## config.mk

```make
export PLATFORM = asap7
export DESIGN_NAME = tt_um_karthik_serial_add_ctrl
export DESIGN_NICKNAME = d
export VERILOG_FILES = /design/src/rtl/tt_um_karthik_serial_add_ctrl.sv
export SDC_FILE = /design/constraint.sdc
export NUM_CORES = 1
export LEC_CHECK = 0
export BUFFER_PORTS_ARGS = -buffer_cell BUFx4_ASAP7_75t_R
export CAP_MARGIN = 20
export CORE_MARGIN = 1
export CORE_UTILIZATION = 40
export CORNER = BC
export DETAILED_ROUTE_END_ITERATION = 8
export PLACE_DENSITY = 0.7
export SETUP_SLACK_MARGIN = 40.0
export SKIP_LAST_GASP = 1
export SLEW_MARGIN = 40
export SYNTH_ARGS = -nofsm -noshare
export SYNTH_HDL_FRONTEND = slang
export SYNTH_SLANG_ARGS = --single-unit
```

## constraint.sdc

```tcl
# times in ps, capacitances in fF
create_clock -name clk -period 137 [get_ports clk]
set_input_delay 20.55 -clock clk [delete_from_list [all_inputs] [get_ports clk]]
set_output_delay 20.55 -clock clk [all_outputs]
set_load 1 [all_outputs]
```

## src/rtl/tt_um_karthik_serial_add_ctrl.sv

```systemverilog
// Bit-serial 4-bit unsigned adder with start/ack handshake.
// Ports:
//   clk, rst_n    : clock, asynchronous active-low reset
//   ena           : power-good, ignored
//   ui_in[3:0]    : operand A, ui_in[7:4] operand B (sampled on capture)
//   uio_in[0]     : start request (edge-detected), uio_in[1] ack
//   uo_out        : {missed_start, done, busy, result[4:0]}
//   uio_out       : {state[1:0], bit_index[1:0], 4'b0}
//   uio_oe        : constant 8'hF0
module tt_um_karthik_serial_add_ctrl (
  input  logic [7:0] ui_in,
  output logic [7:0] uo_out,
  input  logic [7:0] uio_in,
  output logic [7:0] uio_out,
  output logic [7:0] uio_oe,
  input  logic       ena,
  input  logic       clk,
  input  logic       rst_n
);

  localparam int unsigned OP_W  = 4;
  localparam int unsigned RES_W = OP_W + 1;
  localparam int unsigned IDX_W = 2;

  typedef enum logic [1:0] {
    ST_IDLE = 2'b00,
    ST_RUN  = 2'b01,
    ST_DONE = 2'b10,
    ST_BAD  = 2'b11
  } state_t;

  state_t             state_q, state_n;
  logic               start_q;
  logic               armed_q;
  logic [OP_W-1:0]    a_sr_q, b_sr_q, psum_q;
  logic               carry_q;
  logic [IDX_W-1:0]   idx_q;
  logic [RES_W-1:0]   result_q;
  logic               busy_q, done_q, miss_q;

  logic start_edge_c, ack_c, last_c;
  logic load_c, step_c, set_miss_c, clr_miss_c;
  logic ha1_s_c, ha1_c_c, sum_c, ha2_c_c, carry_n_c;

  // Unused inputs kept referenced so they are not flagged.
  logic unused_in;
  assign unused_in = &{1'b0, ena, uio_in[7:2]};

  // armed_q masks the first edge after reset release so a held start is not an edge.
  assign start_edge_c = uio_in[0] & ~start_q & armed_q;
  assign ack_c        = uio_in[1];
  assign last_c       = (idx_q == IDX_W'(OP_W - 1));

  // Full-add cell: two cascaded half adders.
  assign ha1_s_c   = a_sr_q[0] ^ b_sr_q[0];
  assign ha1_c_c   = a_sr_q[0] & b_sr_q[0];
  assign sum_c     = ha1_s_c ^ carry_q;
  assign ha2_c_c   = ha1_s_c & carry_q;
  assign carry_n_c = ha1_c_c | ha2_c_c;

  // State register.
  always_ff @(posedge clk or negedge rst_n) begin
    if (!rst_n) state_q <= ST_IDLE;
    else        state_q <= state_n;
  end

  // Next-state logic.
  always_comb begin
    state_n = state_q;
    case (state_q)
      ST_IDLE: if (start_edge_c) state_n = ST_RUN;
      ST_RUN:  if (last_c)       state_n = ST_DONE;
      ST_DONE: if (ack_c)        state_n = ST_IDLE;
      default:                   state_n = ST_IDLE;
    endcase
  end

  // Control strobes; in DONE an ack beats a coincident start.
  always_comb begin
    load_c     = 1'b0;
    step_c     = 1'b0;
    set_miss_c = 1'b0;
    clr_miss_c = 1'b0;
    case (state_q)
      ST_IDLE: load_c = start_edge_c;
      ST_RUN: begin
        step_c     = 1'b1;
        set_miss_c = start_edge_c;
      end
      ST_DONE: begin
        clr_miss_c = ack_c;
        set_miss_c = start_edge_c & ~ack_c;
      end
      default: ;
    endcase
  end

  // Datapath and registered status.
  always_ff @(posedge clk or negedge rst_n) begin
    if (!rst_n) begin
      start_q  <= 1'b0;
      armed_q  <= 1'b0;
      a_sr_q   <= '0;
      b_sr_q   <= '0;
      psum_q   <= '0;
      carry_q  <= 1'b0;
      idx_q    <= '0;
      result_q <= '0;
      busy_q   <= 1'b0;
      done_q   <= 1'b0;
      miss_q   <= 1'b0;
    end else begin
      start_q <= uio_in[0];
      armed_q <= 1'b1;
      busy_q  <= (state_n == ST_RUN);
      done_q  <= (state_n == ST_DONE);
      if (load_c) begin
        a_sr_q  <= ui_in[OP_W-1:0];
        b_sr_q  <= ui_in[2*OP_W-1:OP_W];
        psum_q  <= '0;
        carry_q <= 1'b0;
        idx_q   <= '0;
      end else if (step_c) begin
        a_sr_q  <= {1'b0, a_sr_q[OP_W-1:1]};
        b_sr_q  <= {1'b0, b_sr_q[OP_W-1:1]};
        psum_q  <= {sum_c, psum_q[OP_W-1:1]};
        carry_q <= carry_n_c;
        idx_q   <= idx_q + IDX_W'(1);
        if (last_c) result_q <= {carry_n_c, sum_c, psum_q[OP_W-1:1]};
      end
      if (clr_miss_c)      miss_q <= 1'b0;
      else if (set_miss_c) miss_q <= 1'b1;
    end
  end

  assign uo_out  = {miss_q, done_q, busy_q, result_q};
  assign uio_out = {state_q, idx_q, 4'b0000};
  assign uio_oe  = 8'hF0;

endmodule

```

==> out/summary.txt <==
CTS buffer count -> 3
Synth area leader -> DFFASRHQNx1
most common cell after layout, fill and taps aside -> TIEHIx1
wire length on M2 -> 128 um
FILL cells -> 245
delay-heaviest family, CP -> flip-flops
post-synthesis sequential area ratio -> 45.5%
status -> finished, violations left
placed cell areas -> 24.2 um^2
CP Cell Sequence -> BUFx3 -> AND2x4 -> NAND3x2 -> BUFx6f -> AO221x2
syn_area_per_cell -> 0.145 um^2
final setup fails -> 26
synth unique cells -> 30
Area Growth Syn to Fin -> 36.8%
die height -> 9.07 um
Vias/cell -> 5.63
Clock Latency Late Sink -> 36 ps
M3 WL -> 220 um
io pins -> 43
gr ovfl total -> 0
GP Congestion -> 0.489
clk root buf -> BUFx2
critical path fanouts, max -> 6
Vias -> 1,459
violated checks -> setup timing
number of global-route vias before repair -> 1,435
Cell Rows -> 25
max_slew headroom -> 83.2%
clk_skew -> 2.87 ps
Setup WS post-layout -> -17.4 ps
M4 WL -> 31 um
Die Span X -> 9.07 um
Yosys reg bits -> 24
Worst Setup Path Type -> reg2reg
share of cells above drive strength 1 -> 42.6%
post-DP HPWL -> 273 um
Max Fclk -> 6480 MHz
total global-route track usage -> 6.55%
# diodes -> 0
die area -> 82.3 um^2
unrepaired setup endpoints after global routing -> true
Final ANT Viol Nets -> 0
post-route cell area -> 27.4 um^2
largest net degree at the start of global routing -> 17
CTS tree -> done
first-pass GRT wire length -> 656 um
PD cells -> 58,200 nW/um^2
DR WL/cell -> 1.58 um
instance count of the mapped netlist -> 138
fraction of the cycle the final worst path needs -> 113%
maximum clock path buffer count -> 2
Core ar. -> 47.4 um^2
WP data required -> 161 ps
Starting Density -> 42.2%
min cycle time layout -> 154 ps
Final nets -> 230
warning count from the yosys run -> 1
H-tree Lvls -> 1
Max rail drop VDD -> 11.3 mV
Slew Viols, Final -> 0
DRT iter0 DRCs -> 44
clk sinks -> 24
hold slack final -> 1.75 ps
endpoint class of the critical path -> flop
static leakage -> 14.1 nW
worst hold path type -> in2async
max_cap viols -> 0
mapped cell area -> 20.0 um^2
drt pass-1 iters -> 3
post-route insts no fill -> 259
Cells after DPL -> 230
clock slew at reported path FFs -> 30 ps
largest cells by area after synthesis -> DFFASRHQNx1 (45%), BUFx2 (7.3%), AND4x1 (6.6%), AO31x2 (4.7%), AO21x1 (4.4%)
DRC errors left -> 0
buffers added on ports -> 23
commonest non-fill, non-tap cells in the layout -> TIEHIx1 (29), DFFASRHQNx1 (24), BUFx3 (24)
Buf/Inv on CP -> 2
Detailed Route WL -> 409 um
Worst Path Arrival -> 179 ps
Slowest-stage cell, CP -> DFFASRHQNx1
CP Launch Type -> flop
Worst-Margin Slew -> 53.8 ps
top cell type's share of synthesized area -> 45.5%
max incr delay on CP -> 52 ps
final hold vios -> 0
## tightest hold or removal path: stages
cell   delay [ps]
BUFx2          10
BUFx2          11
BUFx4          22
## synthesized netlist by cell type
library cell / n
AND2x2: 2
AND2x4: 2
AND3x1: 2
AND3x2: 1
AND4x1: 13
AO21x1: 10
AO221x1: 1
AO221x2: 2
AO31x2: 4
AOI21x1: 6
BUFx2: 20
BUFx3: 4
BUFx4f: 1
BUFx6f: 1
DFFASRHQNx1: 24
FAx1: 1
INVx1: 17
INVx2: 3
NAND2x1: 2
NAND3x2: 1
NOR2x1: 1
OA211x2: 1
OA21x2: 6
OA22x2: 1
OAI21x1: 1
OAI22x1: 4
OR3x1: 4
OR4x1: 1
TIEHIx1: 1
TIELOx1: 1
## registers in the layout, summed over array words and instances, names as in the netlist
register and cells:
idx_q 2, miss_q 1, result_q 5, carry_q 1, start_q 1, b_sr_q 4, armed_q 1, psum_q 3
a_sr_q 4, state_q 1, done_q 1
## where the power goes
part | switching, W | total (W) | internal [W] | leakage (nW)
sequential | 0.0000613 | 0.000463 | 0.000401 | 2.72
clock | 0.0000811 | 0.000144 | 0.0000629 | 0.283
combinational | 0.000430 | 0.000986 | 0.000556 | 11.1
## per-layer routing
layer,vias up,global-route usage (%),part of all wire [%]
M5,0,3.41,6.8
M4,32,1.81,7.6
M2,787,12.4,31
M6,0,0,0
M3,84,14.2,54
M7,-,0,0
M1,556,-,-
## cells by family after synthesis
group	count (synthesis)	share of synthesized area [%]
compound gates	36	22.7
fa+ha+maj	1	1.02
buf+inv	46	14.9
flops	24	45.5
other cells	2	0.437
simple gates	29	15.4
## metrics by stage
step | worst slack [ps] | power [W] | TNS (ps) | util, %
global route | -20.4 | 0.00164 | -400 | 57.8
global placement | -13.9 | 0.00125 | -137 | 51.1
floorplan | 1.10 | 0.00111 | 0 | -
CTS | -17.3 | 0.00159 | -307 | 57.7
finish | -17.4 | 0.00159 | -325 | 57.8
detailed placement | -15.7 | 0.00126 | -164 | 51.1
## final timing paths
check                                 startpoint               endpoint  slack, ps  depth (start not counted)
max                             done_q$_DFF_PN0_  a_sr_q[0]$_DFFE_PN0P_        -17                          5
min                                        rst_n      armed_q$_DFF_PN0_          2                          3
max reg2reg                     done_q$_DFF_PN0_  a_sr_q[0]$_DFFE_PN0P_        -17                          5
min reg2reg                psum_q[2]$_DFFE_PN0P_  psum_q[1]$_DFFE_PN0P_         40                          1
max in group asynchronous                  rst_n  b_sr_q[1]$_DFFE_PN0P_         87                          4
min in group clk                       uio_in[1]       done_q$_DFF_PN0_          2                          3
## final cells by class
type / count / area [um^2] / area share, %
tie cells: 37 / 1.62 / 5.91
repair buffers: 57 / 5.86 / 21.4
clock buffers: 4 / 0.394 / 1.44
multi-input cells: 67 / 7.99 / 29.2
flip-flops and latches: 24 / 9.10 / 33.2
well taps: 50 / 1.46 / 5.33
inverters: 20 / 0.948 / 3.46
## repair_timing
| action | 4_1_cts | 5_1_grt |
|---|---|---|
| resized for setup | 26 | 2 |
| endpoints found under the hold margin | 25 | 0 |
| pin swaps | 10 | 2 |
| cloned | 1 | 0 |
| setup endpoints to repair | 34 | 34 |
| hold buffers | 5 | 0 |
| setup buffers | 19 | 0 |
Note: power is estimated with default switching activity, not from simulation.
